--- src/rtl/ram512_pkg.sv ---
// ram512_pkg: shared sizes and controller state type for the ram512 front-end.
package ram512_pkg;
    localparam int AW    = 9;
    localparam int DW    = 16;
    localparam int DEPTH = 512;
    typedef enum logic {RUN, CLEAR} state_e;
endpackage

--- src/rtl/ram512_clear_seq.sv ---
// ram512_clear_seq: RUN/CLEAR state, zero-fill address counter and completion pulse.
module ram512_clear_seq
    import ram512_pkg::*;
#(
    parameter int AW             = ram512_pkg::AW,
    parameter bit CLEAR_ON_RESET = 1'b1
) (
    input  logic          clk,
    input  logic          reset,
    input  logic          clear_req,
    output logic          busy,
    output logic          clear_done,
    output logic [AW-1:0] cnt
);
    localparam logic [AW-1:0] LAST = AW'(DEPTH - 1);
    state_e        state_q, state_d;
    logic [AW-1:0] cnt_q, cnt_d;
    logic          done_q, done_d;
    always_comb begin
        state_d = state_q;
        cnt_d   = cnt_q;
        done_d  = 1'b0;
        if (state_q == CLEAR) begin
            cnt_d = (cnt_q == LAST) ? '0 : cnt_q + 1'b1;
            if (cnt_q == LAST) begin
                state_d = RUN;
                done_d  = 1'b1;
            end
        end else if (clear_req) begin
            state_d = CLEAR;
        end
    end
    always_ff @(posedge clk or negedge reset) begin
        if (!reset) begin
            state_q <= CLEAR_ON_RESET ? CLEAR : RUN;
            cnt_q   <= '0;
            done_q  <= 1'b0;
        end else begin
            state_q <= state_d;
            cnt_q   <= cnt_d;
            done_q  <= done_d;
        end
    end
    assign busy       = (state_q == CLEAR);
    assign clear_done = done_q;
    assign cnt        = cnt_q;
endmodule

--- src/rtl/ram512_ctrl.sv ---
// ram512_ctrl: handshake front-end for the 512x16 dual-read RAM with registered read responses.
// While the clear sequencer is busy, all readies drop and the write port is stolen for zero-fill.
module ram512_ctrl
    import ram512_pkg::*;
#(
    parameter int AW             = ram512_pkg::AW,
    parameter int DW             = ram512_pkg::DW,
    parameter bit CLEAR_ON_RESET = 1'b1
) (
    input  logic          clk,
    input  logic          reset,
    input  logic          clear_req,
    output logic          busy,
    output logic          clear_done,
    input  logic          wr_valid,
    output logic          wr_ready,
    input  logic [AW-1:0] wr_addr_in,
    input  logic [DW-1:0] wr_data,
    input  logic          rd_valid_a,
    output logic          rd_ready_a,
    input  logic [AW-1:0] rd_addr_a_in,
    output logic          rsp_valid_a,
    output logic [DW-1:0] rsp_data_a,
    input  logic          rd_valid_b,
    output logic          rd_ready_b,
    input  logic [AW-1:0] rd_addr_b_in,
    output logic          rsp_valid_b,
    output logic [DW-1:0] rsp_data_b,
    output logic          ram_wr,
    output logic [AW-1:0] ram_wr_addr,
    output logic [DW-1:0] ram_d_in,
    output logic [AW-1:0] ram_rd_addr_a,
    output logic [AW-1:0] ram_rd_addr_b,
    input  logic [DW-1:0] ram_d_out_a,
    input  logic [DW-1:0] ram_d_out_b
);
    logic [AW-1:0] clr_addr;
    logic          rsp_valid_a_q, rsp_valid_a_d, rsp_valid_b_q, rsp_valid_b_d;
    logic [DW-1:0] rsp_data_a_q, rsp_data_a_d, rsp_data_b_q, rsp_data_b_d;

    ram512_clear_seq #(.AW(AW), .CLEAR_ON_RESET(CLEAR_ON_RESET)) u_seq (
        .clk        (clk),
        .reset      (reset),
        .clear_req  (clear_req),
        .busy       (busy),
        .clear_done (clear_done),
        .cnt        (clr_addr)
    );

    assign wr_ready      = !busy;
    assign rd_ready_a    = !busy;
    assign rd_ready_b    = !busy;
    assign ram_wr        = busy | wr_valid;
    assign ram_wr_addr   = busy ? clr_addr : wr_addr_in;
    assign ram_d_in      = busy ? '0 : wr_data;
    assign ram_rd_addr_a = rd_addr_a_in;
    assign ram_rd_addr_b = rd_addr_b_in;

    // Capturing RAM output at the accepting edge yields pre-write data on same-address collisions.
    always_comb begin
        rsp_valid_a_d = rd_valid_a & !busy;
        rsp_valid_b_d = rd_valid_b & !busy;
        rsp_data_a_d  = rsp_valid_a_d ? ram_d_out_a : rsp_data_a_q;
        rsp_data_b_d  = rsp_valid_b_d ? ram_d_out_b : rsp_data_b_q;
    end
    always_ff @(posedge clk or negedge reset) begin
        if (!reset) begin
            rsp_valid_a_q <= 1'b0;
            rsp_valid_b_q <= 1'b0;
            rsp_data_a_q  <= '0;
            rsp_data_b_q  <= '0;
        end else begin
            rsp_valid_a_q <= rsp_valid_a_d;
            rsp_valid_b_q <= rsp_valid_b_d;
            rsp_data_a_q  <= rsp_data_a_d;
            rsp_data_b_q  <= rsp_data_b_d;
        end
    end
    assign rsp_valid_a = rsp_valid_a_q;
    assign rsp_valid_b = rsp_valid_b_q;
    assign rsp_data_a  = rsp_data_a_q;
    assign rsp_data_b  = rsp_data_b_q;
endmodule

--- config.mk ---
export PLATFORM = ihp-sg13g2
export DESIGN_NAME = ram512_ctrl
export DESIGN_NICKNAME = d
export VERILOG_FILES = /design/src/rtl/ram512_pkg.sv /design/src/rtl/ram512_clear_seq.sv /design/src/rtl/ram512_ctrl.sv
export SDC_FILE = /design/constraint.sdc
export NUM_CORES = 1
export LEC_CHECK = 0
export BUFFER_PORTS_ARGS = -buffer_cell sg13g2_buf_2
export CAP_MARGIN = 20
export CORE_MARGIN = 18
export CORE_UTILIZATION = 42
export DETAILED_ROUTE_END_ITERATION = 6
export PLACE_DENSITY_LB_ADDON = 0.12
export SKIP_CTS_REPAIR_TIMING = 1
export SLEW_MARGIN = 10
export SYNTH_ARGS = -nofsm -noshare
export SYNTH_HDL_FRONTEND = slang
export SYNTH_SLANG_ARGS = --single-unit
export TNS_END_PERCENT = 5
--- constraint.sdc ---
create_clock -name clk -period 0.9 [get_ports clk]
set_clock_uncertainty 0.05 [all_clocks]
set_input_delay 0.135 -clock clk [delete_from_list [all_inputs] [get_ports clk]]
set_output_delay 0.135 -clock clk [all_outputs]
set_load 0.005 [all_outputs]
* After elaboration in Yosys (flattened, before gate mapping) *
Index checks and enable logic that the tools add are counted.

word-level totals
  register bits = 45

cells by class
  add/sub/neg operators = 1
  equal/unequal tests = 1
  muxes and demuxes = 8
  bitwise logic cells = 3
  reduce and logical (&&, ||, !) cells = 1

operator list
  cell                                          count
  2-to-1 mux 9 bit                              2
  2-to-1 mux 16 bit                             1
  adder 9 x 1 -> 9 bit (second input constant)  1
  == test 9 bit (second input constant)         1
  2-to-1 mux 1 bit                              5
  AND 1 bit                                     2
  logical NOT 1 bit                             1
  OR 1 bit                                      1

* Longest topological paths before layout *
Gate-level depths: netlist of run 1.

  word-level depth = 3
  gate-level depth with buffers = 4
  mapped depth without buffers = 3

* By module *
Synthesis of run 1 repeated with hierarchy kept, for this count alone.

second synthesis, totals
  cell total of the unflattened synthesis = 160
  area total of the unflattened synthesis = 3768.5 um^2

modules (own cells, without submodules)
  module            instances  cells each  area each (um^2)
  ram512_ctrl       1          122         2917.6
  ram512_clear_seq  1          38          851.0

* Worst setup path after synthesis of run 1 *
Ideal clock, no wire load.

  path type = reg2reg
  from = register u_seq.state_q (netlist: u_seq.busy)
  to = register u_seq.cnt_q[5] (netlist: u_seq.cnt[5])
  arrival time = 0.685 ns
  slack = 0.043 ns
  cell stages (with the launch flop) = 5
  buffers on the path = 1
  clock period less this slack = 0.857 ns
  cells stage by stage = dfrbpq_1 buf_16 nor2b_2 nand4_1 xnor2_1

RTL lines
  what                    line                    text
  from (decl)             ram512_clear_seq.sv:16  state_e state_q, state_d;
  from (signal assigned)  ram512_clear_seq.sv:35  state_q <= CLEAR_ON_RESET ? CLEAR : RUN;
  from (signal assigned)  ram512_clear_seq.sv:39  state_q <= state_d;
  to (signal assigned)    ram512_clear_seq.sv:40  cnt_q <= cnt_d;
  to (decl)               ram512_clear_seq.sv:17  logic [AW-1:0] cnt_q, cnt_d;

* Final worst setup path of run 1 *
  from = register u_seq.state_q (netlist: u_seq.busy)
  to = output port ram_d_in[0]

on the way
  longest elaborated chain between the ends = 1

RTL lines
  what               line               text
  2-to-1 mux 16 bit  ram512_ctrl.sv:55  assign ram_d_in = busy ? '0 : wr_data;
  to (decl)          ram512_ctrl.sv:31  output logic [DW-1:0] ram_d_in,

Every way passes these cells.

==> impl_results.md, run 1 <==
* Fin Setup TNS at -1.991 ns
* Maximum clock frequency at 1.004 GHz
* Fin crit share at 1.107
* Worst skew pair latency at 0.23 ns
* Worst Hold Class: input pin to flip-flop
* Ys flop type: dfrbpq_1
* Final count of negative-setup-slack endpoints at 26
* Least-Margin Pin Slew at around 0.21 ns
* Placed cell area at about 4800 um2
* Placer Congestion at ~0.61
* Largest net degree at the start of global routing at 9
* Clock-pin slew on the worst setup and hold paths at 0.04 ns
* Failing checks: setup timing
* Hold Vio Cnt, Final at 0
* Tap cells at 0
* First-pass GRT wire length at between 10,000 and 15,000 um
* Vias in the first global route at 1,690
* Synth cell types at 20
* Register area share after synthesis at 0.5950
* Synth warn at 1
* Rows at 24
* Iteration-0 DRC Markers at 64
* Finished Core Util at 0.6009
* Pins over their slew limit at 0
* Static Leak at 247.2 nW
* Worst Path Max Fanout at 8
* Max-fanout violation count at 0
* Synthesis-to-finish area growth at 37.71%
* Status: complete, but fails checks
* Drt pass-1 iters at 4
* CP arrival at 0.81 ns
* Crit Path Category: flip-flop to output pin
* CP Capture Type: output pin
* Post-Syn Instances at approximately 160
* GRT Total Usage at 0.07148
* Worst vdd ir at between 9000 and 10,000 uV
* Unrepaired setup endpoints after global routing: true
* Chip width at between 100 and 150 um
* Final WS setup at -0.09640 ns
* PD cells at between 900 and 1000 nW/um2
* Crit start category: flip-flop
* Synthesized area at between 3000 and 4000 um2
* Detailed-route DRC error count at 0
* Required @ worst endpoint at 0.71 ns
* # fillers at around 450
* Share of cells above drive strength 1 at 0.5032
* Placeable Area at 8491 um2
* Fin crit period at ~1 ns
* Fin nets at ~390
* Die area at about 17,000 um2
* Number of vias per cell at 5.221
* GRT overflow at 0
* # Max-Cap Violations at 0
* CTS tree: done
* Synthesized Nets at about 240
* Routed Wire Length at roughly 8900 um
* Final instance area at ~5000 um2
* Pre-CTS setup slack at -0.004725 ns
* Root buf cell: buf_4
* Final ANT Viol Nets at 0
* FF+latch count, synth at 45
* Hold path depth at 2
* Ports at ~160
* Number of buffers created by CTS at 9
* DPL Wire Length at approximately 7200 um
* Die height at 129.9 um
* DR vias at approximately 1.6k
* Post-Syn Area per Cell at about 23 um2
* Worst slew margin at 0.9176
* Total clock sinks at between 40 and 50
* DR WL/cell at between 20 and 30 um
* Initial core utilization at 0.4363
* R2R depth at 5
* Max Root-Sink Buffers at 2
* IO Port Bufs at about 130
* H-Tree Depth at 3
* Ant diodes at 0
* Initial antenna violation count at 0
[state kept, by name, summed over array words and instances (netlist names)]
name and cells:
rsp_data_a 16, rsp_data_b 16, rsp_valid_a 1, rsp_valid_b 1
u_seq.busy 1, u_seq.clear_done 1, u_seq.cnt 9
[synth_stat cells, types with 2 or more instances]
cell type | number | share of area
mux2_1 | 39 | 0.19
buf_1 | 21 | 0.041
xnor2_1 | 7 | 0.027
nand2_1 | 4 | 0.0078
and2_1 | 20 | 0.049
buf_8 | 2 | 0.013
nand4_1 | 4 | 0.012
inv_1 | 5 | 0.0073
xor2_1 | 2 | 0.0078
buf_2 | 2 | 0.0049
o21ai_1 | 2 | 0.0049
dfrbpq_1 | 45 | 0.60
buf_4 | 2 | 0.0078
[critical path, stage by stage (launching register included)]
cell and delay [ns]:
dfrbpq_2 0.23, buf_8 0.10, buf_2 0.08, and2_1 0.09, buf_2 0.08
[cell families (layout without fill, tap and decap cells)]
group	Yosys count	in the layout	share of synthesized area
flip-flops	45	45	0.5950
AND/OR/NAND/NOR	33	33	0.08423
multiplexers	39	39	0.1910
AO/OA/AOI/OAI	3	3	0.008325
XOR/XNOR	9	9	0.03526
buffers and inverters	33	179	0.08619
[routing by layer]
layer / vias up / wire length (um) / GRT usage / part of all wire
Metal2: 728 / 5142 / 0.1868 / 0.58
Metal5: - / 2 / 0 / 0.00023
Metal1: 846 / - / - / -
Metal3: 30 / 3517 / 0.1043 / 0.40
Metal4: 4 / 190 / 0.006632 / 0.021
[layout by cell type, fill, tap and decap left out]
master,synthesis,final
buf_2,2,133
dfrbpq_1,45,43
mux2_1,39,39
buf_1,21,22
and2_1,20,19
buf_4,2,11
inv_1,5,7
xnor2_1,7,7
nand4_1,4,4
buf_8,2,3
o21ai_1,2,2
nand2_2,0,2
nand2_1,4,2
xor2_1,2,2
dfrbpq_2,0,2
inv_2,0,1
and2_2,0,1
nor2b_2,1,1
and4_1,1,1
a21o_1,1,1
nand2b_1,1,1
and3_1,1,1
nand3_1,1,1
dlygate4sd3_1,0,1
buf_16,1,1
[worst paths after layout]
path,from,end,slack [ns]
setup / recovery,u_seq.busy,ram_d_in[0],-0.1
hold / removal,ram_d_out_b[12],rsp_data_b[12],0.04
setup reg to reg,u_seq.cnt[2],u_seq.cnt[5],-0.05
hold reg to reg,u_seq.cnt[1],u_seq.cnt[1],0.25
max in group asynchronous,reset,rsp_data_a[0],0.43
min in group asynchronous,reset,rsp_data_a[5],0.09
[layout make-up]
cell class                      instances  area (um2)  area share
Sequential cell                        45        2208      0.4328
Timing Repair Buffer                  162        1528      0.2994
Multi-Input combinational cell         84        1190      0.2333
Inverter                                5       29.03    0.005690
Clock buffer                            9       130.6     0.02560
Clock inverter                          3       16.33    0.003201
[through the flow]
stage | instances | hold slack (ns) | total power [mW]
floorplan | 162 | 0.1588 | 3.586
CTS | 297 | -0.01638 | 4.838
finish | 308 | 0.04338 | 4.862
global route | 308 | 0.01709 | 5.071
global placement | 285 | 0.2181 | 4.028
detailed placement | 285 | 0.2188 | 4.043
[report_power, final]
group	switching [mW]	internal, mW
sequential	0.112	3.09
combinational	0.332	0.530
clock	0.419	0.377
total	0.863	4.00
(Power assumes the default switching activity.)
==> run 2, diff against run 1 <==
--- a/config.mk
+++ b/config.mk
@@ -5,10 +5,11 @@
 export SDC_FILE = /design/constraint.sdc
 export NUM_CORES = 1
 export LEC_CHECK = 0
+export ABC_AREA = 1
 export BUFFER_PORTS_ARGS = -buffer_cell sg13g2_buf_2
 export CAP_MARGIN = 20
 export CORE_MARGIN = 18
-export CORE_UTILIZATION = 42
+export CORE_UTILIZATION = 43
 export DETAILED_ROUTE_END_ITERATION = 6
 export PLACE_DENSITY_LB_ADDON = 0.12
 export SKIP_CTS_REPAIR_TIMING = 1
==> run 2 against run 1 <==
Effect of this change: register-to-register slack improved by 0.04 ns; combinational power increased by 0.5%; largest cell class unchanged; via count increased by 3.1%; sequential cell count unchanged; hold slack improved by 0.0063 ns; core utilization increased by 4.0 points; non-clock buffer count increased by 2; the flow still finishes with violations (setup timing); critical path depth increased by 1.
==> impl_results.md, run 2 <==
* Static Leak at around 230 nW
* Post-synth top area share at 0.5861
* FF+latch count, synth at 45
* Placeable Area at around 8400 um2
* Max Root-Sink Buffers at 2
* Final count of negative-setup-slack endpoints at 31
* IO Port Bufs at 127
* Final WS setup at -0.1143 ns
* Synth area leaders: dfrbpq_1 59%, mux2_1 16%, nand2_1 6.4%
* Root buf cell: buf_4
* # fillers at 430
* Post-Syn Area per Cell at approximately 19 um2
* Tap cells at 0
* Fin crit share at 1.127
* Die area at roughly 17,000 um2
* DR vias at approximately 1.7k
* Synthesis-to-finish area growth at 43.90%
* Worst Path Max Fanout at 8
* Hold Vio Cnt, Final at 0
* Synth warn at 1
* Fin nets at roughly 430
* Final hold slack at between 0.04 and 0.05 ns
* Register-to-register setup slack at -0.01 ns
* Unrepaired setup endpoints after global routing: true
* Power after layout at about 4.9 mW
* Worst slew margin at 0.9165
* Hold wc startpoint: ram_d_out_b[12]
* Iteration-0 DRC Markers at 50
* H-Tree Depth at 3
* Hold endpoint: rsp_data_b[12]
* Commonest non-fill, non-tap cell in the layout: buf_2
* DPL Wire Length at a little over 7000 um
* Max incr delay on CP at between 0.15 and 0.2 ns
* Top-count cell post-synth: dfrbpq_1
* Detailed-route DRC error count at 0
* Final ANT Viol Nets at 0
* Ant diodes at 0
* Least-Margin Pin Slew at between 0.2 and 0.25 ns
* Ys flop type: dfrbpq_1
* Most frequent cells in the layout: 132 x buf_2, 44 x dfrbpq_1, 33 x mux2_1
* Die height at about 130 um
* DR WL/cell at about 24 um
* Max-fanout violation count at 0
* Hold path depth at 2
* Number of vias per cell at between 4 and 5
* Fin Setup TNS at -1.959 ns
* Post-synth top cells: 45 x dfrbpq_1, 33 x mux2_1, 33 x nand2_1
* Synthesized area at approximately 3800 um2
* Metal3 wire len at 3420 um
* Number of buffers created by CTS at 9
* Required @ worst endpoint at 0.71 ns
* GRT Total Usage at 0.06751
* Synthesized Nets at between 200 and 300
* Critical R2R Launch: u_seq.busy
* Critical R2R Capture: u_seq.cnt[7]
* CP Capture Type: output pin
* First-pass GRT wire length at ~12,000 um
* Maximum clock frequency at ~0.99 GHz
* Vias in the first global route at ~1.8k
* # Max-Cap Violations at 0
* Crit start category: flip-flop
* Fin crit period at 1.014 ns
* Register area share after synthesis at 0.5861
* Placer Congestion at about 0.53
* Crit Path Category: flip-flop to output pin
* Initial core utilization at 0.4452
* Failing checks: setup timing
* CP arrival at a little over 0.8 ns
* Worst Hold Class: input pin to flip-flop
* Largest net degree at the start of global routing at 9
* Share of cells above drive strength 1 at 0.4928
* Placed cells at approximately 330
* Synth cell types at 19
* CTS tree: done
* Crit-path cells: buf_8 > buf_16 > buf_16 > o21ai_1 > buf_2
* Status: complete, but fails checks
* Total clock sinks at 45
* R2R depth at 7
* Post-Syn Instances at 199
* Chip width at ~130 um
* Ports at 164
* Final Non-Filler Cells at between 300 and 400
* Initial antenna violation count at 0
* Rows at 24
* Drt pass-1 iters at 4
* Metal4 wire len at about 76 um
* Worst skew pair latency at between 0.2 and 0.25 ns
* Metal2 wire length at roughly 4900 um
* Worst vdd ir at 8985 uV
* GRT overflow at 0
* Pins over their slew limit at 0
* Routed Wire Length at approximately 8400 um
* Cell seen most often among critical-path stages: buf_16
* Largest area contributor in the netlist: dfrbpq_1
* PD cells at between 900 and 1000 nW/um2
* Clock-pin slew on the worst setup and hold paths at approximately 0.04 ns
* Crit path max-delay cell type: dfrbpq_2
run 2: cell count changes in the layout (fill, tap and decap cells not counted), moves of 4 or more:
| cell | change |
|---|---|
| and2_1 | -19 |
| buf_1 | -5 |
| buf_8 | +8 |
| inv_1 | +25 |
| mux2_1 | -6 |
| nand2_1 | +20 |
| nand2_2 | +10 |
| nand3_1 | +4 |
| o21ai_1 | +7 |
run 2: final cells by class:
type	count	area [um2]	area share
flip-flops and latches	45	2206	0.4076
repair buffers	164	1700	0.3141
multi-input cells	96	1183	0.2186
inverters	30	176.0	0.03252
clock buffers	9	130.6	0.02414
clock inverters	3	16.33	0.003017
run 2: per-stage QoR:
stage	setup slack [ns]	util	instance area, um2
global placement	0.02851	0.5994	5064
global route	-0.1882	0.6407	5412
detailed placement	0.003622	0.5994	5064
finish	-0.1143	0.6407	5412
floorplan	-0.01146	-	3770
CTS	-0.2174	0.6168	5211
run 2: worst max-delay path, delay by kind of cell (launching register included):
| family | cells | cell delay (ns) |
|---|---|---|
| AOI/OAI and AO/OA | 1 | 0.08 |
| DFF | 1 | 0.19 |
| buffers and inverters | 4 | 0.34 |
run 2: how the worst max path moves through the flow:
stage               start  cells past startpoint             end
2_1_floorplan  u_seq.busy                      5  rsp_data_b[10]
3_3_place_gp   u_seq.busy                      7    u_seq.cnt[7]
3_5_place_dp   u_seq.busy                      7    u_seq.cnt[7]
4_1_cts        u_seq.busy                      6     ram_d_in[0]
5_1_grt        u_seq.busy                      5  ram_wr_addr[5]
6_report       u_seq.busy                      5  ram_wr_addr[6]
run 2: cells by family after synthesis:
| logic type | count (synthesis) | share of synthesized area |
|---|---|---|
| simple gates | 47 | 0.1003 |
| buf+inv | 58 | 0.1100 |
| mux | 33 | 0.1592 |
| flops | 45 | 0.5861 |
| xor+xnor | 4 | 0.01544 |
| compound gates | 12 | 0.02894 |
run 2: where the power goes:
group | switching (mW) | internal, mW
Combinational | 0.368 | 0.498
Sequential | 0.141 | 3.11
Clock | 0.405 | 0.377
Total | 0.914 | 3.99
run 2: layer usage:
| layer | vias up | share of wire | global-route usage |
|---|---|---|---|
| Metal2 | 697 | 0.58 | 0.1780 |
| Metal4 | 0 | 0.0091 | 0.002009 |
| Metal3 | 22 | 0.41 | 0.09985 |
| Metal5 | - | 0 | 0 |
| Metal1 | 939 | - | - |
==> run 3, diff against run 2 <==
==> constraint.sdc (replaced) <==
create_clock -name clk -period 0.97 [get_ports clk]
set_clock_uncertainty 0.05 [all_clocks]
set_input_delay 0.1455 -clock clk [delete_from_list [all_inputs] [get_ports clk]]
set_output_delay 0.1455 -clock clk [all_outputs]
set_load 0.005 [all_outputs]
==> run 3 against run 2 <==
Effect of this change: the flow still finishes with violations (setup timing); hold slack gained 0.0080 ns; sequential share of layout area grew 2.2 points; clock-buffer cell count is the same; clock power shrank 5.4%; first-iteration DRC count grew 36%; sequential power shrank 7.4%; combinational power shrank 13%; non-clock buffer count shrank 10; largest cell class unchanged.
==> impl_results.md, run 3 (synthesized netlist as in run 2, its figures left out) <==
* Tap cells at 0
* Hold Vio Cnt, Final at 0
* Max Root-Sink Buffers at 2
* Detailed-route DRC error count at 0
* Crit path max-delay cell type: dfrbpq_2
* Worst Hold Class: input pin to flip-flop
* Synthesis-to-finish area growth at 36.42%
* Placeable Area at 8448 um2
* Metal2 wire length at a little under 5000 um
* DR vias at about 1.7k
* DPL Wire Length at approximately 7100 um
* Crit-path cells: buf_8 > buf_8 > mux2_1 > buf_2
* Cell seen most often among critical-path stages: buf_8
* Ant diodes at 0
* # Max-Cap Violations at 0
* Maximum clock frequency at ~1 GHz
* CP Capture Type: output pin
* Final ANT Viol Nets at 0
* Highest metal used: Metal4
* Failing checks: setup timing
* Final Non-Filler Cells at between 300 and 400
* Worst Path Max Fanout at 7
* Worst vdd ir at approximately 10,000 uV
* Final WS setup at -0.05220 ns
* PD cells at about 900 nW/um2
* Placer Congestion at 0.5178
* GRT Total Usage at 0.06820
* GRT overflow at 0
* Largest net degree at the start of global routing at 9
* Fin nets at 417
* Finished Core Util at 0.6074
* IO Port Bufs at around 130
* Crit start category: flip-flop
* Metal4 wire len at 47 um
* CP arrival at between 0.8 and 0.9 ns
* Metal3 wire len at 3575 um
* Total clock sinks at 45
* First-pass GRT wire length at between 10,000 and 15,000 um
* DR WL/cell at approximately 25 um
* Fin crit period at around 1.0 ns
* Initial core utilization at 0.4452
* Placed cells at around 320
* Fin crit share at 1.054
* Worst skew pair latency at 0.23 ns
* Iteration-0 DRC Markers at between 60 and 70
* Status: complete, but fails checks
* Drt pass-1 iters at 4
* Unrepaired setup endpoints after global routing: true
* Placed cell area at between 4000 and 5000 um2
* Least-Margin Pin Slew at between 0.2 and 0.25 ns
* Static Leak at approximately 240 nW
* Vias in the first global route at approximately 1.9k
* Root buf cell: buf_4
* Most frequent cells in the layout: 138 x buf_2, 44 x dfrbpq_1, 33 x mux2_1
* CTS tree: done
* Clock-pin slew on the worst setup and hold paths at approximately 0.04 ns
* Number of vias per cell at 4.938
* Crit Path Category: flip-flop to output pin
* Share of cells above drive strength 1 at 0.4748
* Die area at around 17,000 um2
* Initial antenna violation count at 0
* Worst slew margin at 0.9120
* H-Tree Depth at 3
* Commonest non-fill, non-tap cell in the layout: buf_2
* Pins over their slew limit at 0
* Final instance area at a little over 5000 um2
* Max-fanout violation count at 0
* Ports at between 150 and 200
* Die height at about 130 um
* Final count of negative-setup-slack endpoints at 20
* Number of buffers created by CTS at 9
* Required @ worst endpoint at around 0.77 ns
* Chip width at ~130 um
* Rows at 24
* Routed Wire Length at around 8400 um
* # fillers at approximately 450
* Max incr delay on CP at 0.21 ns
run 3: cell count changes in the layout (fill, tap and decap cells not counted), sizes merged:
cell,change
buf,-10
run 3: area by class of cell:
class	instances	area, um2	area share
clock inverter	3	16.33	0.003182
timing repair buffer	154	1433	0.2794
inverter	30	176.0	0.03430
clock buffer	9	130.6	0.02546
sequential	45	2206	0.4300
multi-input combinational	96	1168	0.2277
run 3: path summary, 6_finish.rpt:
| path | start | endpoint | slack (ns) | cells past startpoint |
|---|---|---|---|---|
| setup reg to reg | u_seq.busy | u_seq.cnt[4] | -0.01 | 6 |
| hold / removal | ram_d_out_b[6] | rsp_data_b[6] | 0.06 | 2 |
| max in group asynchronous | reset | rsp_data_a[2] | 0.48 | 3 |
| hold reg to reg | u_seq.cnt[8] | u_seq.cnt[8] | 0.26 | 2 |
| setup / recovery | u_seq.busy | ram_wr_addr[2] | -0.05 | 4 |
| min in group asynchronous | reset | rsp_data_b[6] | 0.08 | 1 |
run 3: per-stage QoR:
stage	worst slack, ns	total power, mW	setup TNS (ns)	hold slack [ns]
after global routing	-0.1120	4.719	-2.416	0.03735
after floorplan	0.05854	3.361	0	0.1925
after detailed placement	-0.02073	3.782	-0.08930	0.2410
after global placement	0.01349	3.769	0	0.2367
after CTS	-0.2860	4.518	-5.441	0.04913
final	-0.05220	4.508	-0.4540	0.05766
run 3: critical path, delay by kind of cell (launching register included):
family / cells / cell delay (ns)
buffers and inverters: 3 / 0.24
flip-flops: 1 / 0.21
multiplexers: 1 / 0.15
run 3: report_power, final:
group / internal (mW) / switching, mW
Combinational: 0.420 / 0.336
Clock: 0.350 / 0.390
Sequential: 2.89 / 0.126
Total: 3.66 / 0.852
run 3: per-layer routing:
layer	global-route usage	up-vias
Metal2	0.1751	730
Metal4	0.0008611	0
Metal3	0.1053	16
Metal1	-	918
Metal5	0	-
